`src/rtl/pp_uart_fifo_transceiver_pkg.sv`:
```
// Shared types and helpers for the FIFO-buffered UART transceiver.
// Holds FSM state encodings, parity/data-length codes and small bit helpers.
package pp_uart_fifo_transceiver_pkg;

    typedef enum logic [2:0] {
        TX_IDLE,
        TX_START,
        TX_DATA,
        TX_PARITY,
        TX_STOP
    } tx_state_t;

    typedef enum logic [2:0] {
        RX_IDLE,
        RX_START,
        RX_DATA,
        RX_PARITY,
        RX_STOP
    } rx_state_t;

    localparam logic [1:0] PAR_NONE = 2'b00;
    localparam logic [1:0] PAR_ODD  = 2'b01;
    localparam logic [1:0] PAR_EVEN = 2'b10;

    localparam logic [1:0] DLEN_5 = 2'b00;
    localparam logic [1:0] DLEN_6 = 2'b01;
    localparam logic [1:0] DLEN_7 = 2'b10;
    localparam logic [1:0] DLEN_8 = 2'b11;

    function automatic logic [3:0] dataBits(input logic [1:0] flag);
        return 4'd5 + {2'b00, flag};
    endfunction

    // Mode 11 is deliberately treated like "none".
    function automatic logic parityOn(input logic [1:0] mode);
        return (mode == PAR_ODD) || (mode == PAR_EVEN);
    endfunction

    function automatic logic [7:0] maskData(input logic [7:0] d, input logic [1:0] flag);
        return d & (8'hFF >> (2'd3 - flag));
    endfunction

    function automatic logic parityBit(input logic [7:0] d, input logic [1:0] mode);
        return (mode == PAR_ODD) ? ~(^d) : (^d);
    endfunction

endpackage

```
`src/rtl/pp_uart_fifo_transceiver_sync_fifo.sv`:
```
// Single-clock FIFO used for both the TX and RX byte queues.
// Full/empty come from the registered level, so a same-cycle push/pop obeys the pre-cycle state.
module pp_uart_sync_fifo
    import pp_uart_fifo_transceiver_pkg::*;
#(
    parameter int WIDTH = 8,
    parameter int DEPTH = 16
) (
    input  logic                   clk,
    input  logic                   rst,
    input  logic                   i_clr,
    input  logic                   i_push,
    input  logic [WIDTH-1:0]       i_wdata,
    input  logic                   i_pop,
    output logic [WIDTH-1:0]       o_rdata,
    output logic                   o_full,
    output logic                   o_empty,
    output logic [$clog2(DEPTH):0] o_level
);

    localparam int AW = $clog2(DEPTH);

    logic [WIDTH-1:0] r_mem [DEPTH];
    logic [AW-1:0]    r_wrPtr;
    logic [AW-1:0]    r_rdPtr;
    logic [AW:0]      r_level;
    logic             w_doPush;
    logic             w_doPop;

    assign o_full   = (r_level == (AW+1)'(DEPTH));
    assign o_empty  = (r_level == '0);
    assign o_level  = r_level;
    assign w_doPush = i_push & ~o_full;
    assign w_doPop  = i_pop & ~o_empty;
    assign o_rdata  = o_empty ? '0 : r_mem[r_rdPtr];

    // Pointers wrap naturally because DEPTH is a power of two.
    always_ff @(posedge clk or negedge rst) begin
        if (!rst) begin
            r_wrPtr <= '0;
            r_rdPtr <= '0;
            r_level <= '0;
        end else if (i_clr) begin
            r_wrPtr <= '0;
            r_rdPtr <= '0;
            r_level <= '0;
        end else begin
            if (w_doPush) r_wrPtr <= r_wrPtr + 1'b1;
            if (w_doPop)  r_rdPtr <= r_rdPtr + 1'b1;
            case ({w_doPush, w_doPop})
                2'b10:   r_level <= r_level + 1'b1;
                2'b01:   r_level <= r_level - 1'b1;
                default: r_level <= r_level;
            endcase
        end
    end

    always_ff @(posedge clk) begin
        if (w_doPush) r_mem[r_wrPtr] <= i_wdata;
    end

endmodule

```
`src/rtl/pp_uart_fifo_transceiver.sv`:
```
// UART transceiver with TX/RX FIFOs, shared baud tick, oversampled receiver and sticky errors.
// Frame format (data length, parity, stop bits) is captured per frame at its start.
module pp_uart_fifo_transceiver
    import pp_uart_fifo_transceiver_pkg::*;
#(
    parameter int FIFO_DEPTH = 16,
    parameter int BAUD_W     = 14,
    parameter int OVS        = 16
) (
    input  logic                        clk,
    input  logic                        rst,
    input  logic                        soft_rst,
    input  logic [BAUD_W-1:0]           baud_div,
    input  logic [1:0]                  data_flag,
    input  logic                        stop_flag,
    input  logic [1:0]                  check_flag,
    input  logic [7:0]                  tx_data,
    input  logic                        tx_valid,
    output logic                        tx_ready,
    output logic [7:0]                  rx_data,
    output logic                        rx_valid,
    input  logic                        rx_ready,
    output logic                        uart_tx,
    input  logic                        uart_rx,
    output logic [$clog2(FIFO_DEPTH):0] tx_level,
    output logic [$clog2(FIFO_DEPTH):0] rx_level,
    output logic                        tx_idle,
    output logic                        parity_err,
    output logic                        frame_err,
    output logic                        overrun,
    input  logic                        err_clr
);

    localparam int TCW = $clog2(OVS);

    logic [BAUD_W-1:0] r_baudCnt;
    logic              w_tick;

    tx_state_t  r_txState, w_txNext;
    logic [TCW-1:0] r_txTick;
    logic [2:0] r_txBit;
    logic [7:0] r_txShift;
    logic [3:0] r_txNBits;
    logic       r_txParOn, r_txParBit, r_txTwoStop;
    logic       w_txPop, w_txLine, w_txBitEnd, w_txFull, w_txEmpty;
    logic [7:0] w_txHead;

    rx_state_t  r_rxState, w_rxNext;
    logic [1:0] r_rxSync;
    logic       r_rxPrev;
    logic [TCW-1:0] r_rxTick;
    logic [2:0] r_rxBit;
    logic [7:0] r_rxShift;
    logic [3:0] r_rxNBits;
    logic [1:0] r_rxParMode;
    logic       w_rxIn, w_rxSample, w_rxPush, w_rxFull, w_rxEmpty;
    logic       w_parEv, w_frameEv, w_ovrEv;

    assign w_tick = (r_baudCnt >= baud_div);

    always_ff @(posedge clk or negedge rst) begin
        if (!rst)          r_baudCnt <= '0;
        else if (soft_rst) r_baudCnt <= '0;
        else               r_baudCnt <= w_tick ? '0 : r_baudCnt + 1'b1;
    end

    pp_uart_sync_fifo #(.WIDTH(8), .DEPTH(FIFO_DEPTH)) u_txFifo (
        .clk(clk), .rst(rst), .i_clr(soft_rst),
        .i_push(tx_valid), .i_wdata(tx_data), .i_pop(w_txPop),
        .o_rdata(w_txHead), .o_full(w_txFull), .o_empty(w_txEmpty), .o_level(tx_level)
    );

    pp_uart_sync_fifo #(.WIDTH(8), .DEPTH(FIFO_DEPTH)) u_rxFifo (
        .clk(clk), .rst(rst), .i_clr(soft_rst),
        .i_push(w_rxPush), .i_wdata(r_rxShift), .i_pop(rx_ready),
        .o_rdata(rx_data), .o_full(w_rxFull), .o_empty(w_rxEmpty), .o_level(rx_level)
    );

    assign tx_ready = ~w_txFull;
    assign rx_valid = ~w_rxEmpty;
    assign tx_idle  = w_txEmpty && (r_txState == TX_IDLE);
    assign uart_tx  = w_txLine;

    assign w_txBitEnd = w_tick && (r_txTick == TCW'(OVS-1));

    always_ff @(posedge clk or negedge rst) begin
        if (!rst)          r_txState <= TX_IDLE;
        else if (soft_rst) r_txState <= TX_IDLE;
        else               r_txState <= w_txNext;
    end

    // Line level is decoded from state so any reset forces the line high at once.
    always_comb begin
        w_txNext = r_txState;
        w_txPop  = 1'b0;
        w_txLine = 1'b1;
        case (r_txState)
            TX_IDLE: begin
                if (!w_txEmpty) begin
                    w_txPop  = 1'b1;
                    w_txNext = TX_START;
                end
            end
            TX_START: begin
                w_txLine = 1'b0;
                if (w_txBitEnd) w_txNext = TX_DATA;
            end
            TX_DATA: begin
                w_txLine = r_txShift[0];
                if (w_txBitEnd && ({1'b0, r_txBit} == r_txNBits - 4'd1))
                    w_txNext = r_txParOn ? TX_PARITY : TX_STOP;
            end
            TX_PARITY: begin
                w_txLine = r_txParBit;
                if (w_txBitEnd) w_txNext = TX_STOP;
            end
            TX_STOP: begin
                if (w_txBitEnd && (r_txBit[0] == r_txTwoStop)) begin
                    if (!w_txEmpty) begin
                        w_txPop  = 1'b1;
                        w_txNext = TX_START;
                    end else begin
                        w_txNext = TX_IDLE;
                    end
                end
            end
            default: w_txNext = TX_IDLE;
        endcase
    end

    always_ff @(posedge clk or negedge rst) begin
        if (!rst) begin
            r_txShift <= '0; r_txNBits <= 4'd8; r_txParOn <= 1'b0;
            r_txParBit <= 1'b0; r_txTwoStop <= 1'b0; r_txTick <= '0; r_txBit <= '0;
        end else if (soft_rst) begin
            r_txShift <= '0; r_txNBits <= 4'd8; r_txParOn <= 1'b0;
            r_txParBit <= 1'b0; r_txTwoStop <= 1'b0; r_txTick <= '0; r_txBit <= '0;
        end else if (w_txPop) begin
            r_txShift   <= maskData(w_txHead, data_flag);
            r_txNBits   <= dataBits(data_flag);
            r_txParOn   <= parityOn(check_flag);
            r_txParBit  <= parityBit(maskData(w_txHead, data_flag), check_flag);
            r_txTwoStop <= stop_flag;
            r_txTick    <= '0;
            r_txBit     <= '0;
        end else if (r_txState == TX_IDLE) begin
            r_txTick <= '0;
            r_txBit  <= '0;
        end else if (w_txBitEnd) begin
            r_txTick <= '0;
            if (r_txState == TX_DATA) r_txShift <= r_txShift >> 1;
            r_txBit <= (w_txNext == r_txState) ? r_txBit + 3'd1 : 3'd0;
        end else if (w_tick) begin
            r_txTick <= r_txTick + 1'b1;
        end
    end

    assign w_rxIn     = r_rxSync[1];
    assign w_rxSample = w_tick && (r_rxTick == ((r_rxState == RX_START) ? TCW'(OVS/2-1) : TCW'(OVS-1)));

    always_ff @(posedge clk or negedge rst) begin
        if (!rst) begin
            r_rxSync <= 2'b11; r_rxPrev <= 1'b1; r_rxState <= RX_IDLE;
        end else if (soft_rst) begin
            r_rxSync <= 2'b11; r_rxPrev <= 1'b1; r_rxState <= RX_IDLE;
        end else begin
            r_rxSync  <= {r_rxSync[0], uart_rx};
            r_rxPrev  <= w_rxIn;
            r_rxState <= w_rxNext;
        end
    end

    // A start bit still high at its centre is treated as noise and dropped silently.
    always_comb begin
        w_rxNext = r_rxState;
        w_rxPush = 1'b0;
        case (r_rxState)
            RX_IDLE:   if (r_rxPrev && !w_rxIn) w_rxNext = RX_START;
            RX_START:  if (w_rxSample) w_rxNext = w_rxIn ? RX_IDLE : RX_DATA;
            RX_DATA: begin
                if (w_rxSample && ({1'b0, r_rxBit} == r_rxNBits - 4'd1))
                    w_rxNext = parityOn(r_rxParMode) ? RX_PARITY : RX_STOP;
            end
            RX_PARITY: if (w_rxSample) w_rxNext = RX_STOP;
            RX_STOP: begin
                if (w_rxSample) begin
                    w_rxNext = RX_IDLE;
                    w_rxPush = 1'b1;
                end
            end
            default: w_rxNext = RX_IDLE;
        endcase
    end

    always_ff @(posedge clk or negedge rst) begin
        if (!rst) begin
            r_rxShift <= '0; r_rxNBits <= 4'd8; r_rxParMode <= PAR_NONE; r_rxTick <= '0; r_rxBit <= '0;
        end else if (soft_rst) begin
            r_rxShift <= '0; r_rxNBits <= 4'd8; r_rxParMode <= PAR_NONE; r_rxTick <= '0; r_rxBit <= '0;
        end else if (r_rxState == RX_IDLE) begin
            r_rxTick <= '0;
            r_rxBit  <= '0;
            if (w_rxNext == RX_START) begin
                r_rxShift   <= '0;
                r_rxNBits   <= dataBits(data_flag);
                r_rxParMode <= check_flag;
            end
        end else if (w_rxSample) begin
            r_rxTick <= '0;
            if (r_rxState == RX_DATA) r_rxShift[r_rxBit] <= w_rxIn;
            r_rxBit <= (w_rxNext == r_rxState) ? r_rxBit + 3'd1 : 3'd0;
        end else if (w_tick) begin
            r_rxTick <= r_rxTick + 1'b1;
        end
    end

    assign w_parEv   = (r_rxState == RX_PARITY) && w_rxSample && (w_rxIn != parityBit(r_rxShift, r_rxParMode));
    assign w_frameEv = (r_rxState == RX_STOP) && w_rxSample && !w_rxIn;
    assign w_ovrEv   = w_rxPush && w_rxFull;

    // A new error event outranks a simultaneous clear.
    always_ff @(posedge clk or negedge rst) begin
        if (!rst) begin
            parity_err <= 1'b0; frame_err <= 1'b0; overrun <= 1'b0;
        end else if (soft_rst) begin
            parity_err <= 1'b0; frame_err <= 1'b0; overrun <= 1'b0;
        end else begin
            parity_err <= w_parEv   | (parity_err & ~err_clr);
            frame_err  <= w_frameEv | (frame_err & ~err_clr);
            overrun    <= w_ovrEv   | (overrun & ~err_clr);
        end
    end

endmodule

```
`config.mk`:
```
export PLATFORM = ihp-sg13g2
export DESIGN_NAME = pp_uart_fifo_transceiver
export DESIGN_NICKNAME = d
export VERILOG_FILES = /design/src/rtl/pp_uart_fifo_transceiver_pkg.sv /design/src/rtl/pp_uart_fifo_transceiver_sync_fifo.sv /design/src/rtl/pp_uart_fifo_transceiver.sv
export SDC_FILE = /design/constraint.sdc
export NUM_CORES = 1
export LEC_CHECK = 0
export CORE_UTILIZATION = 40
export DETAILED_ROUTE_END_ITERATION = 16
export DONT_BUFFER_PORTS = 1
export GPL_TIMING_DRIVEN = 1
export HOLD_SLACK_MARGIN = 0.02
export PLACE_DENSITY = 0.58
export SYNTH_ARGS = -nofsm -noshare
export SYNTH_HDL_FRONTEND = slang
export SYNTH_SLANG_ARGS = --single-unit
```
`constraint.sdc`:
```
create_clock -name clk -period 3.49 [get_ports clk]
set_input_delay 0.349 -clock clk [delete_from_list [all_inputs] [get_ports clk]]
set_output_delay 0.349 -clock clk [all_outputs]
set_load 0.01 [all_outputs]
```
Yosys cells after proc, flatten, opt, wreduce, memory -nomap -nowiden
Memories as Yosys holds them, arrays and structs flattened.
Cells that the tools add are included.
{"block": "totals", "latchBits": 0, "rom_bits": 0, "in_bits": 34, "mem_bits_rw": 256, "mem_count": 2, "elab_cells": 234, "output_inout_bits": 25, "ff_bits": 95}
{"memory": "u_rxFifo.r_mem", "words": 16, "word_bits": 8, "rd": 1, "rd_clocked_by_memory_dff": 0, "write_ports": 1, "line_no": "pp_uart_fifo_transceiver_sync_fifo.sv:23", "source": "logic [WIDTH-1:0] r_mem [DEPTH];"}
{"memory": "u_txFifo.r_mem", "words": 16, "word_bits": 8, "rd": 1, "rd_clocked_by_memory_dff": 0, "write_ports": 1, "line_no": "pp_uart_fifo_transceiver_sync_fifo.sv:23"}
{"block": "op_classes", "shift": 1, "add_sub_neg": 17, "mux": 97, "n_lt_le_gt_ge": 3, "bitwise": 18, "n_mul": 0, "n_reduce_logical": 41, "eq_ne": 29, "n_div": 0}
{"op": "$mux 8", "n": 12}
{"op": "$mux 4", "n": 23}
{"op": "$mux 3", "n": 23}
{"op": "$pmux 3 s5", "n": 2}
{"op": "$mux 14", "n": 2}
{"op": "$add 4x1->4 const B", "n": 6}
{"op": "$mux 1", "n": 22}
{"op": "$pmux 5 s2", "n": 2}
{"op": "$reduce_bool 3->1", "n": 6}
{"op": "$reduce_xor 8->1", "n": 2}
{"op": "$add 14x1->14 const B", "n": 1}
{"op": "$ge 14x14->1", "n": 1}
{"op": "$reduce_bool 2->1", "n": 7}
{"op": "$logic_and 1x1->1", "n": 13}
{"op": "$eq 3x2->1 const B", "n": 4}
{"op": "$add 5x1->5 const B", "n": 2}
{"op": "$eq 5x5->1 const B", "n": 2}
{"op": "$logic_not 5->1", "n": 2}
{"op": "$mux 2", "n": 5}
{"op": "$mux 5", "n": 2}
{"op": "$sub 5x1->5 const B", "n": 2}
{"op": "$eq 3x1->1 const B", "n": 3}
{"op": "$and 8x8->8", "n": 1}
{"op": "$bwmux 8", "n": 1}
{"op": "other kinds (30)", "n": 60}

Depth between registers and ports, before layout
Gate-level depths: netlist of the first run.
{"block": "depth", "word_depth": 12, "depth_mapped": 14}

Hierarchy
Synthesis of the first run repeated with hierarchy kept, for this count alone.
{"block": "hier_totals", "hier_cells": 1518, "hier_area_um2": 33473.4}
{"module": "pp_uart_sync_fifo at u_txFifo", "area_per_inst_um2": 12849.5, "cells_per_inst": 498, "n_inst": 1}
{"module": "pp_uart_sync_fifo at u_rxFifo", "area_per_inst_um2": 12842.3, "cells_per_inst": 509, "n_inst": 1}
{"module": "pp_uart_fifo_transceiver", "area_per_inst_um2": 7781.5, "cells_per_inst": 511, "n_inst": 1}

Worst setup path after synthesis of the first run
No wires, ideal clock.
{"block": "synth_timing", "path_kind": "input-to-reg", "start": "input port baud_div[0]", "end": "register r_rxShift[4]", "path_buffers": 4, "slack_ps": 1687, "t_arrival_ps": 1686, "required_time_ps": 3373, "cell_stages": 13, "path_cell_list": "nor2b_2 > a221oi_1 > a221oi_1 > o21ai_1 > and3_1 > buf_4 > and4_1 > buf_8 > nor2b_2 > buf_8 > and2_1 > buf_2 > a21o_1"}
{"block": "synth_via", "elab_chain_len": 8, "word_cells_on_any_way": 12, "classes_between": "1 x order compare; 2 x eq/ne; 5 x mux; 4 x reduce/logical"}
{"element": "from (decl)", "line_no": "pp_uart_fifo_transceiver.sv:13", "source": "input logic [BAUD_W-1:0] baud_div,"}
{"element": "$ge 14x14->1 *", "line_no": "pp_uart_fifo_transceiver.sv:59", "source": "assign w_tick = (r_baudCnt >= baud_div);"}
{"element": "$logic_and 1x1->1 *", "line_no": "pp_uart_fifo_transceiver.sv:159", "source": "assign w_rxSample = w_tick && (r_rxTick == ((r_rxState == RX_START) ? TCW'(OVS/2-1) : TCW'(OVS-1)));"}
{"element": "$logic_and 1x1->1", "line_no": "pp_uart_fifo_transceiver.sv:181", "source": "if (w_rxSample && ({1'b0, r_rxBit} == r_rxNBits - 4'd1))"}
{"element": "$mux 3", "line_no": "pp_uart_fifo_transceiver.sv:181"}
{"element": "$pmux 3 s5", "line_no": "pp_uart_fifo_transceiver.sv:177", "source": "case (r_rxState)"}
{"element": "$eq 3x1->1", "line_no": "pp_uart_fifo_transceiver.sv:203", "source": "if (w_rxNext == RX_START) begin"}
{"element": "$ne 3x2->1 (no source line)"}
{"element": "$reduce_and 3->1 (no source line) *"}
{"element": "to (signal, indexed assignment)", "line_no": "pp_uart_fifo_transceiver.sv:210", "source": "if (r_rxState == RX_DATA) r_rxShift[r_rxBit] <= w_rxIn;"}
{"element": "to (decl)", "line_no": "pp_uart_fifo_transceiver.sv:53", "source": "logic [7:0] r_rxShift;"}
Every way passes the cells marked *; elsewhere a longest branch is shown, timed or not.
A chain may end at the register's enable or synchronous reset.

Worst setup path after layout of the first run
{"block": "layout_timing", "start": "register r_baudCnt[0]", "end": "register r_txParBit"}
{"block": "layout_via", "elab_chain_len": 6}
{"element": "from (decl)", "line_no": "pp_uart_fifo_transceiver.sv:36", "source": "logic [BAUD_W-1:0] r_baudCnt;"}
{"element": "from (signal assigned)", "line_no": "pp_uart_fifo_transceiver.sv:64", "source": "else r_baudCnt <= w_tick ? '0 : r_baudCnt + 1'b1;"}
{"element": "$ge 14x14->1", "line_no": "pp_uart_fifo_transceiver.sv:59"}
{"element": "$logic_and 1x1->1", "line_no": "pp_uart_fifo_transceiver.sv:84", "source": "assign w_txBitEnd = w_tick && (r_txTick == TCW'(OVS-1));"}
{"element": "$logic_and 1x1->1", "line_no": "pp_uart_fifo_transceiver.sv:118", "source": "if (w_txBitEnd && (r_txBit[0] == r_txTwoStop)) begin"}
{"element": "$mux 1", "line_no": "pp_uart_fifo_transceiver.sv:118"}
{"element": "$pmux 1 s2", "line_no": "pp_uart_fifo_transceiver.sv:97", "source": "case (r_txState)"}
{"element": "$reduce_bool 2->1 (no source line)"}
{"element": "to (signal assigned)", "line_no": "pp_uart_fifo_transceiver.sv:142", "source": "r_txParBit <= parityBit(maskData(w_txHead, data_flag), check_flag);"}
{"element": "to (decl)", "line_no": "pp_uart_fifo_transceiver.sv:44", "source": "logic r_txParOn, r_txParBit, r_txTwoStop;"}
No other way between the ends.

==> results by group, run 1 <==
Logic synthesis
  • Post-synth top area share: 54.2%
  • Yosys warns: 1
  • Seq cells post-synth: 351
  • Top post-synthesis cells by area: dfrbpq_1, mux2_1, mux4_1, buf_1, nor2_1
  • Leading area contributor after synthesis: dfrbpq_1
  • Avg Inst Size Synth: 22.5 sq um
  • Top FF cell, synth: dfrbpq_1
  • Unique masters post-synth: 38
  • Synthesized instance count: 1,413
  • Seq/Total Area, Yosys: 54.2%
  • Area of the mapped netlist: 31,700 sq um

Layout
  • Net count of the finished layout: 1,658
  • Fill cells: 4,428
  • Register area: 17,200 sq um
  • Ant diodes: 0
  • Area of the multi-input gates: 12,900 sq um
  • Layout cell share with drive strength beyond 1: 4.18%
  • Synthesis-to-layout area growth: 10.9%
  • Final instance area: 35,200 sq um
  • Most frequent cells in the layout: dfrbpq_1, mux2_1, tiehi, nor2_1, mux4_1
  • Most common cell after layout, fill and taps aside: dfrbpq_1

Routing
  • Vias: 10,306
  • Top routing layer in use: Metal5
  • WL Metal4: 753 microns
  • Initial drt markers: 420
  • Drt pass-1 iters: 4
  • Routed vias/inst: 6.33
  • Drt wl/cell: 33.2 microns
  • DRC viols: 0
  • WL Metal2: 27,000 microns
  • Post-route ant nets: 0
  • Routed length on Metal3: 26,300 microns
  • Total routed wirelength: 54,000 microns

Clock network
  • Hold Buf Count CTS: 0
  • Root Driver: buf_16
  • Post-CTS Setup Bufs: 0
  • Cts repair resizes: 0
  • CTS Buffer Depth: 3
  • CTS buffer count: 53
  • CTS H-Tree Depth: 3
  • TritonCTS clock tree: done
  • CTS Sinks: 351
  • CTS clk-pin slew, worst paths: 0.03 ns
  • Skew-Pair Late Insertion Delay: 0.28 ns

Floorplanning
  • Die area: 100,000 sq um
  • Initial Utilization: 40.3%
  • Row count: 74
  • Core area: 78,700 sq um
  • IO Count: 59
  • Die W: 317 microns
  • Die height: 317 microns
  • # Taps: 0

Critical path
  • R2r startpoint: r_baudCnt[0]
  • Data required time of the worst path: 3.64 ns
  • Top cell by count, worst path: buf_1
  • Data arrival, critical path: 2.59 ns
  • Crit-path max FO: 8
  • Critical path class: reg -> reg
  • Buf/Inv on CP: 4
  • Setup crit start: r_baudCnt[0]
  • Critical path's largest stage delay: 0.29 ns
  • Worst-path cell with the longest stage delay: o21ai_1
  • Crit path capture type: register
  • Setup crit start kind: register
  • Top cell family by delay on the critical path: compound AO/OA/AOI/OAI gates
  • Cell Chain, Critical Path: nor2b_2 > a221oi_1 > a221oi_1 > o21ai_1 > and3_1 > buf_1 > buf_1 > a21o_1 > buf_1 > buf_1 > o21ai_1 > a21oi_1

STA
  • Fin. max-slew vios: 0
  • Slew @ Worst Pin: 0.763 ns
  • Final Hold Vio Count: 0
  • RSZ-0062 raised after global routing: no
  • WHS: 0.126 ns
  • Worst Skew: 0.00818 ns
  • Final TNS setup: 0 ns
  • Worst slew margin: 69.6%
  • Final worst-path cycle share: 69.9%
  • Clock period minus worst slack: 2.44 ns
  • Fmax: 0.410 GHz
  • Max-fanout violation count: 0
  • Final setup vio count: 0

Power
  • P_sw: 2.04 mW
  • Combinational group share of total power: 14.0%
  • PwrDens: 317 nW/um^2
  • Clock network fraction of total power: 32.2%
  • Sw Share: 18.3%
  • Flop pwr share: 53.9%
  • PnR Total Power: 11.1 mW
  • Leak: 2930 nW
  • Internal Pwr Total: 9.11 mW
  • Max VDD drop: 5.89 mV

Placed design
  • Port bufs: 0
  • Post-DP Area: 32,600 sq um
  • Hpwl dp: 37,800 microns
  • Routability cong.: 0.442

GRT
  • Tot GR Track Use: 7.13%
  • First-pass GRT wire length: 82,600 microns
  • Largest net degree at the start of global routing: 96
  • Gr ovfl total: 0
  • Initial antenna violation count: 0
  • Vias in the first global route: 11,167

Min path
  • HP Start: uart_rx
  • Hold Crit Class: in -> reg

Run
  • Max-cap violations: 0

Status
  • Outcome: finished, final reports clean
sequential cells by signal, summed over array words and instances, names as in the netlist, 3 cells and up:
| register | count |
|---|---|
| r_rxNBits | 4 |
| r_txShift | 8 |
| u_txFifo.o_level | 5 |
| u_rxFifo.r_wrPtr | 4 |
| r_txBit | 3 |
| r_txState | 3 |
| r_rxState | 3 |
| r_rxTick | 4 |
| r_baudCnt | 14 |
| u_rxFifo.o_level | 5 |
| r_rxShift | 8 |
| r_txNBits | 4 |
| r_txTick | 4 |
| u_rxFifo.r_mem | 128 |
| u_txFifo.r_mem | 128 |
| u_txFifo.r_wrPtr | 4 |
| r_rxBit | 3 |
| u_rxFifo.r_rdPtr | 4 |
| u_txFifo.r_rdPtr | 4 |
worst reg2reg max path, stage by stage, from the launching register on:
cell and delay [ns]:
dfrbpq_1 0.24, nor2b_2 0.06, a221oi_1 0.13, a221oi_1 0.10
o21ai_1 0.29, and3_1 0.29, buf_1 0.19, buf_1 0.18
a21o_1 0.27, buf_1 0.21, buf_1 0.20, o21ai_1 0.09
a21oi_1 0.07
power groups by stage:
| stage | clock network, mW | registers [mW] | logic, mW |
|---|---|---|---|
| after floorplan | 0 | 5.95 | 1.42 |
| after global placement | 0 | 6.05 | 1.55 |
| after detailed placement | 0 | 6.05 | 1.56 |
| after CTS | 3.63 | 6.01 | 1.57 |
| after global routing | 3.77 | 6.03 | 1.69 |
| final | 3.59 | 6.01 | 1.56 |
cells by family after synthesis:
| kind of cell | after synthesis | synth area share (%) |
|---|---|---|
| AND/OR/NAND/NOR | 347 | 9.57 |
| XOR/XNOR | 66 | 3.02 |
| AO/OA/AOI/OAI | 102 | 3.18 |
| other | 1 | 0.0229 |
| buffers and inverters | 194 | 5.09 |
| multiplexers | 352 | 25.0 |
| flip-flops | 351 | 54.2 |
path summary, 6_finish.rpt:
kind	to	slack [ns]	cells past startpoint
setup / recovery	r_txParBit	1.05	12
hold / removal	r_rxSync[0]	0.13	1
setup reg to reg	r_txParBit	1.05	12
hold reg to reg	r_rxSync[1]	0.27	1
max in group asynchronous	u_rxFifo.r_rdPtr[3]	3.23	0
min in group asynchronous	r_baudCnt[0]	0.18	0
routing by layer:
layer	vias up	GRT usage [%]
Metal1	5432	-
Metal4	2	0.0213
Metal5	-	0
Metal3	103	12.6
Metal2	4769	16.2
cell usage after synthesis (7+ instances only):
| cell | instances |
|---|---|
| xnor2_1 | 44 |
| nor3_1 | 18 |
| xor2_1 | 22 |
| o21ai_1 | 38 |
| and2_1 | 26 |
| a21o_1 | 9 |
| inv_1 | 28 |
| a22oi_1 | 7 |
| nor2b_1 | 42 |
| dfrbpq_1 | 351 |
| mux2_1 | 275 |
| nand2b_1 | 28 |
| nand2_1 | 57 |
| buf_1 | 106 |
| mux4_1 | 77 |
| nor2_1 | 98 |
| buf_2 | 41 |
| nand3_1 | 23 |
| a21oi_1 | 41 |
| buf_4 | 12 |
| nand4_1 | 17 |
metrics by stage:
stage / setup WS [ns] / utilization, % / cells
2_1_floorplan: 1.69 / - / 1668
3_3_place_gp: 0.978 / 41.5 / 1569
3_5_place_dp: 0.933 / 41.5 / 1569
4_1_cts: 1.05 / 44.8 / 1627
5_1_grt: 0.852 / 44.8 / 1627
6_report: 1.05 / 44.8 / 1627
cell type report:
| cell class | instances | share of cell area (%) |
|---|---|---|
| multi-input cells | 867 | 36.7 |
| tie cells | 256 | 5.28 |
| clock buffers | 57 | 7.34 |
| inverters | 29 | 0.453 |
| repair buffers | 66 | 1.36 |
| clock inverters | 1 | 0.0155 |
| flip-flops and latches | 351 | 48.8 |
(Power assumes the default switching activity.)
==> inputs of run 2 (changes only) <==
Settings changed: PLACE_DENSITY 0.58 to 0.6.
Clock period 3.49 ns to 1.98 ns, I/O delays scaled along.
==> run 2 against run 1 <==
Clock power is 76% higher. Worst setup slack worse by 0.87 ns. Largest cell class unchanged. Combinational power is 95% higher. Clock skew is 0.0017 ns higher. Critical path type unchanged. Highest routed layer unchanged.
==> results by group, run 2 (synthesized netlist as in run 1, its figures left out) <==
Status
  • Outcome: finished, final reports clean

Layout
  • Ant diodes: 0
  • Register area: 17,200 sq um
  • Most common cell after layout, fill and taps aside: dfrbpq_1
  • Most frequent cells in the layout: dfrbpq_1, mux2_1, tiehi, nor2_1, buf_1
  • Post-Layout Cell Count: 1,720
  • Final instance area: 36,400 sq um
  • Synthesis-to-layout area growth: 14.6%
  • Layout cell share with drive strength beyond 1: 6.92%
  • Fill cells: 4,361
  • Area of the multi-input gates: 12,900 sq um
  • Final Core Density: 46.3%
  • Top flop regs: u_rxFifo.r_mem: 128 flops, u_txFifo.r_mem: 128 flops, r_baudCnt: 14 flops
  • Net count of the finished layout: 1,751

Power
  • Max VDD drop: 15.5 mV
  • PwrDens: 546 nW/um^2
  • PnR Total Power: 19.9 mW
  • Internal Pwr Total: 16.2 mW
  • Flop pwr share: 52.9%
  • Combinational group share of total power: 15.3%
  • Clock network fraction of total power: 31.9%
  • Sw Share: 18.6%
  • P_sw: 3.70 mW
  • Leak: 2880 nW

STA
  • Fmax: 0.555 GHz
  • Fin. max-slew vios: 0
  • Final setup vio count: 0
  • Max-fanout violation count: 0
  • Final TNS setup: 0 ns
  • Final worst-path cycle share: 91.1%
  • Final Hold Vio Count: 0
  • RSZ-0062 raised after global routing: yes
  • Worst slew margin: 78.6%
  • Clock period minus worst slack: 1.80 ns
  • Final setup margin: 0.177 ns
  • WHS: 0.0403 ns
  • Worst Skew: 0.00984 ns
  • Slew @ Worst Pin: 0.536 ns

Clock network
  • CTS clk-pin slew, worst paths: 0.02 ns
  • Root Driver: buf_16
  • CTS Sinks: 351
  • CTS Buffer Depth: 3
  • CTS buffer count: 53
  • CTS H-Tree Depth: 3
  • Skew-Pair Late Insertion Delay: 0.28 ns
  • TritonCTS clock tree: done

Critical path
  • Setup crit start kind: register
  • Top cell family by delay on the critical path: simple AND/OR/NAND/NOR gates
  • Cell Chain, Critical Path: inv_2 > a221oi_1 > a221oi_1 > o21ai_1 > and3_2 > buf_2 > and4_2 > nor2b_2 > and2_1 > a21o_1
  • Data arrival, critical path: 1.97 ns
  • Worst-path cell with the longest stage delay: and4_2
  • Critical path's largest stage delay: 0.25 ns
  • Buf/Inv on CP: 2
  • WP depth: 10
  • Critical path class: reg -> reg
  • Crit-path max FO: 6
  • Crit path capture type: register
  • Register-to-Register Path Depth: 10
  • Top cell by count, worst path: a221oi_1
  • Data required time of the worst path: 2.14 ns

Floorplanning
  • Die height: 317 microns
  • Die area: 100,000 sq um
  • IO Count: 59
  • Core area: 78,700 sq um
  • # Taps: 0
  • Die W: 317 microns
  • Initial Utilization: 40.3%
  • Row count: 74

Routing
  • Drt wl/cell: 32.2 microns
  • Initial drt markers: 392
  • Vias: 10,659
  • Drt pass-1 iters: 4
  • Post-route ant nets: 0
  • DRC viols: 0
  • Total routed wirelength: 55,400 microns
  • Routed vias/inst: 6.20

Run
  • Max-cap violations: 0

GRT
  • Tot GR Track Use: 7.22%
  • First-pass GRT wire length: 84,000 microns
  • Gr ovfl total: 0
  • Largest net degree at the start of global routing: 96
  • Vias in the first global route: 11,579
  • Initial antenna violation count: 0

Placed design
  • Routability cong.: 0.443
  • Hpwl dp: 38,400 microns
  • Post-Place Setup Slack: 0.0883 ns
  • Placed cell count: 1,629
  • Port bufs: 0
  • Post-DP Area: 33,300 sq um

Min path
  • Hold Crit Class: in -> async
==> run 2: cell types whose count changed in the layout (fill, tap and decap cells not counted), moves of 8 or more <==
cell	delta
buf_2	+25
buf_4	+13
dlygate4sd3_1	+24
buf_1	+23
buf_8	+8
==> run 2: timing repair <==
action / in CTS / in global routing
hold buffers: 17 / 7
gates resized for setup: 0 / 9
setup buffers: 0 / 2
endpoints found under the setup margin: 0 / 110
hold endpoints to repair: 62 / 9
==> run 2: layer usage <==
metal   GRT usage (%)  routed length (microns)  vias to the layer above
Metal1              -                        -                     5630
Metal2           16.5                    28300                     4939
Metal3           12.7                    26800                       88
Metal4              0                      288                        2
Metal5              0                        3                        -
==> run 2: area by class of cell <==
type                       count  share of cell area (%)
inverter                      29                   0.439
sequential                   351                    47.3
tie                          256                    5.11
clock inverter                 1                  0.0150
multi-input combinational    867                    35.6
timing repair buffer         159                    4.51
clock buffer                  57                    7.11
==> run 2: final timing paths <==
kind / from / endpoint / slack, ns
worst max-delay path: r_baudCnt[1] / r_rxShift[4] / 0.18
worst min-delay path: rst / r_baudCnt[7] / 0.04
worst max register to register: r_baudCnt[1] / r_rxShift[4] / 0.18
worst min register to register: r_rxSync[0] / r_rxSync[1] / 0.26
max in group asynchronous: rst / r_txNBits[3] / 1.49
min in group clk: tx_data[1] / u_txFifo.r_mem[6][1] / 0.06
==> run 2: power groups by stage <==
stage / Sequential [mW] / Clock [mW] / Combinational, mW
after floorplan: 10.5 / 0 / 2.51
after global placement: 10.6 / 0 / 2.97
after detailed placement: 10.6 / 0 / 2.98
after CTS: 10.5 / 6.40 / 3.04
after global routing: 10.6 / 6.68 / 3.31
final: 10.5 / 6.33 / 3.04
==> inputs of run 3 (changes only) <==
Settings changed: GPL_TIMING_DRIVEN 1 to 0.
==> run 3 against run 2 <==
Final cell count grew 5.5%. Critical path depth increased by 5. Core utilization grew 1.2 points. Non-clock buffer count increased by 95. Total power up 1.2%.
==> results by group, run 3 (synthesized netlist as in run 1, its figures left out) <==
Status
  • Outcome: finished, final reports clean

Critical path
  • Setup crit start kind: register
  • Crit-path max FO: 4
  • Critical path class: reg -> reg
  • Setup crit start: r_baudCnt[2]
  • R2r startpoint: r_baudCnt[2]
  • Crit path capture type: register
  • Data required time of the worst path: 2.13 ns
  • Data arrival, critical path: 2.10 ns

Routing
  • Routed vias/inst: 6.05
  • Vias: 10,986
  • Total routed wirelength: 58,000 microns
  • Drt pass-1 iters: 4
  • Routed length on Metal3: 27,800 microns
  • Drt wl/cell: 32.0 microns
  • WL Metal4: 622 microns
  • Post-route ant nets: 0
  • Top routing layer in use: Metal5
  • WL Metal2: 29,600 microns
  • Initial drt markers: 479
  • DRC viols: 0

Power
  • Max VDD drop: 29.7 mV
  • PnR Total Power: 20.1 mW
  • Leak: 2840 nW
  • PwrDens: 538 nW/um^2

Placed design
  • Placed cell count: 1,732
  • Routability cong.: 0.448
  • Port bufs: 0
  • Hpwl dp: 42,400 microns
  • Post-DP Area: 34,100 sq um
  • Post-Place Setup Slack: -0.459 ns

Layout
  • Most frequent cells in the layout: dfrbpq_1, mux2_1, tiehi, buf_1, nor2_1
  • Top flop regs: u_rxFifo.r_mem: 128 flops, u_txFifo.r_mem: 128 flops, r_baudCnt: 14 flops
  • Most common cell after layout, fill and taps aside: dfrbpq_1
  • Ant diodes: 0
  • Register area: 17,200 sq um
  • Layout cell share with drive strength beyond 1: 10.0%
  • Net count of the finished layout: 1,846
  • Synthesis-to-layout area growth: 17.7%
  • Area of the multi-input gates: 13,000 sq um
  • Final Core Density: 47.5%
  • Post-Layout Cell Count: 1,815
  • Final instance area: 37,400 sq um
  • Fill cells: 4,273

STA
  • Fin. max-slew vios: 0
  • Final Hold Vio Count: 0
  • WHS: 0.0311 ns
  • Slew @ Worst Pin: 0.420 ns
  • Max-fanout violation count: 0
  • Final worst-path cycle share: 98.0%
  • Fmax: 0.515 GHz
  • Worst Skew: 0.00655 ns
  • Worst slew margin: 83.2%
  • Final setup margin: 0.0389 ns
  • Clock period minus worst slack: 1.94 ns
  • Final TNS setup: 0 ns
  • Final setup vio count: 0
  • RSZ-0062 raised after global routing: yes

Floorplanning
  • IO Count: 59
  • # Taps: 0
  • Die area: 100,000 sq um
  • Row count: 74
  • Initial Utilization: 40.3%
  • Core area: 78,700 sq um
  • Die W: 317 microns
  • Die height: 317 microns

Clock network
  • CTS H-Tree Depth: 3
  • CTS clk-pin slew, worst paths: 0.02 ns
  • CTS Sinks: 351
  • TritonCTS clock tree: done
  • CTS Buffer Depth: 3
  • Root Driver: buf_16
  • Skew-Pair Late Insertion Delay: 0.28 ns
  • CTS buffer count: 53

GRT
  • Gr ovfl total: 0
  • Largest net degree at the start of global routing: 96
  • Vias in the first global route: 11,798
  • First-pass GRT wire length: 86,700 microns
  • Tot GR Track Use: 7.54%
  • Initial antenna violation count: 0

Min path
  • Hold Crit Class: in -> async

Run
  • Max-cap violations: 0
==> run 3: changes by cell type in the layout (fill, tap and decap cells not counted), moves of 3 or more <==
| cell | previous run | this run |
|---|---|---|
| buf_1 | 89 | 155 |
| buf_16 | 57 | 60 |
| buf_2 | 25 | 47 |
| buf_4 | 13 | 28 |
| buf_8 | 8 | 17 |
| dfrbpq_1 | 351 | 343 |
| dfrbpq_2 | 0 | 8 |
| dlygate4sd3_1 | 24 | 4 |
| nand2_1 | 57 | 54 |
| nand2_2 | 0 | 3 |
==> run 3: area by class of cell <==
type,count,area share [%]
Clock inverter,1,0.0146
Timing Repair Buffer,95,2.74
Clock buffer,57,6.92
Multi-Input combinational cell,867,34.7
Sequential cell,351,46.1
Buffer,159,4.11
Inverter,29,0.447
Tie cell,256,4.97
==> run 3: power breakdown <==
part / switching, mW / total [mW] / internal [mW]
combinational: 1.41 / 3.27 / 1.87
clock: 2.13 / 6.32 / 4.18
sequential: 0.226 / 10.5 / 10.3
==> run 3: final timing paths <==
| check | end | slack, ns | cells after the start |
|---|---|---|---|
| min in group clk | parity_err | 0.11 | 3 |
| worst min register to register | r_rxSync[1] | 0.26 | 1 |
| worst max-delay path | u_rxFifo.r_mem[7][0] | 0.04 | 15 |
| max in group asynchronous | r_txBit[0] | 1.48 | 1 |
| worst max register to register | u_rxFifo.r_mem[7][0] | 0.04 | 15 |
| worst min-delay path | r_txTick[0] | 0.03 | 0 |
==> run 3: what timing repair did <==
| action | CTS | global route |
|---|---|---|
| setup buffers | 14 | 13 |
| setup endpoints to repair | 138 | 301 |
| hold endpoints to repair | 2 | 3 |
| gates cloned | 0 | 0 |
| hold buffers | 2 | 2 |
| resized for setup | 54 | 48 |
| pin swaps | 10 | 13 |
==> run 3: routing by layer <==
layer   vias to the layer above  GRT usage (%)
Metal1                     5817              -
Metal4                        2         0.0980
Metal5                        -              0
Metal3                       94           13.2
Metal2                     5073           17.2
==> run 3: worst max-delay path, stage by stage, from the launching register on <==
cell and delay (ns):
dfrbpq_2 0.21, buf_1 0.08, nand2b_1 0.05, a21oi_1 0.09, a221oi_1 0.06, o21ai_1 0.20
nand4_1 0.26, buf_4 0.15, buf_16 0.08, nor3_2 0.08, buf_2 0.12, buf_1 0.09
nand2_2 0.06, buf_8 0.10, buf_16 0.07, mux2_1 0.13
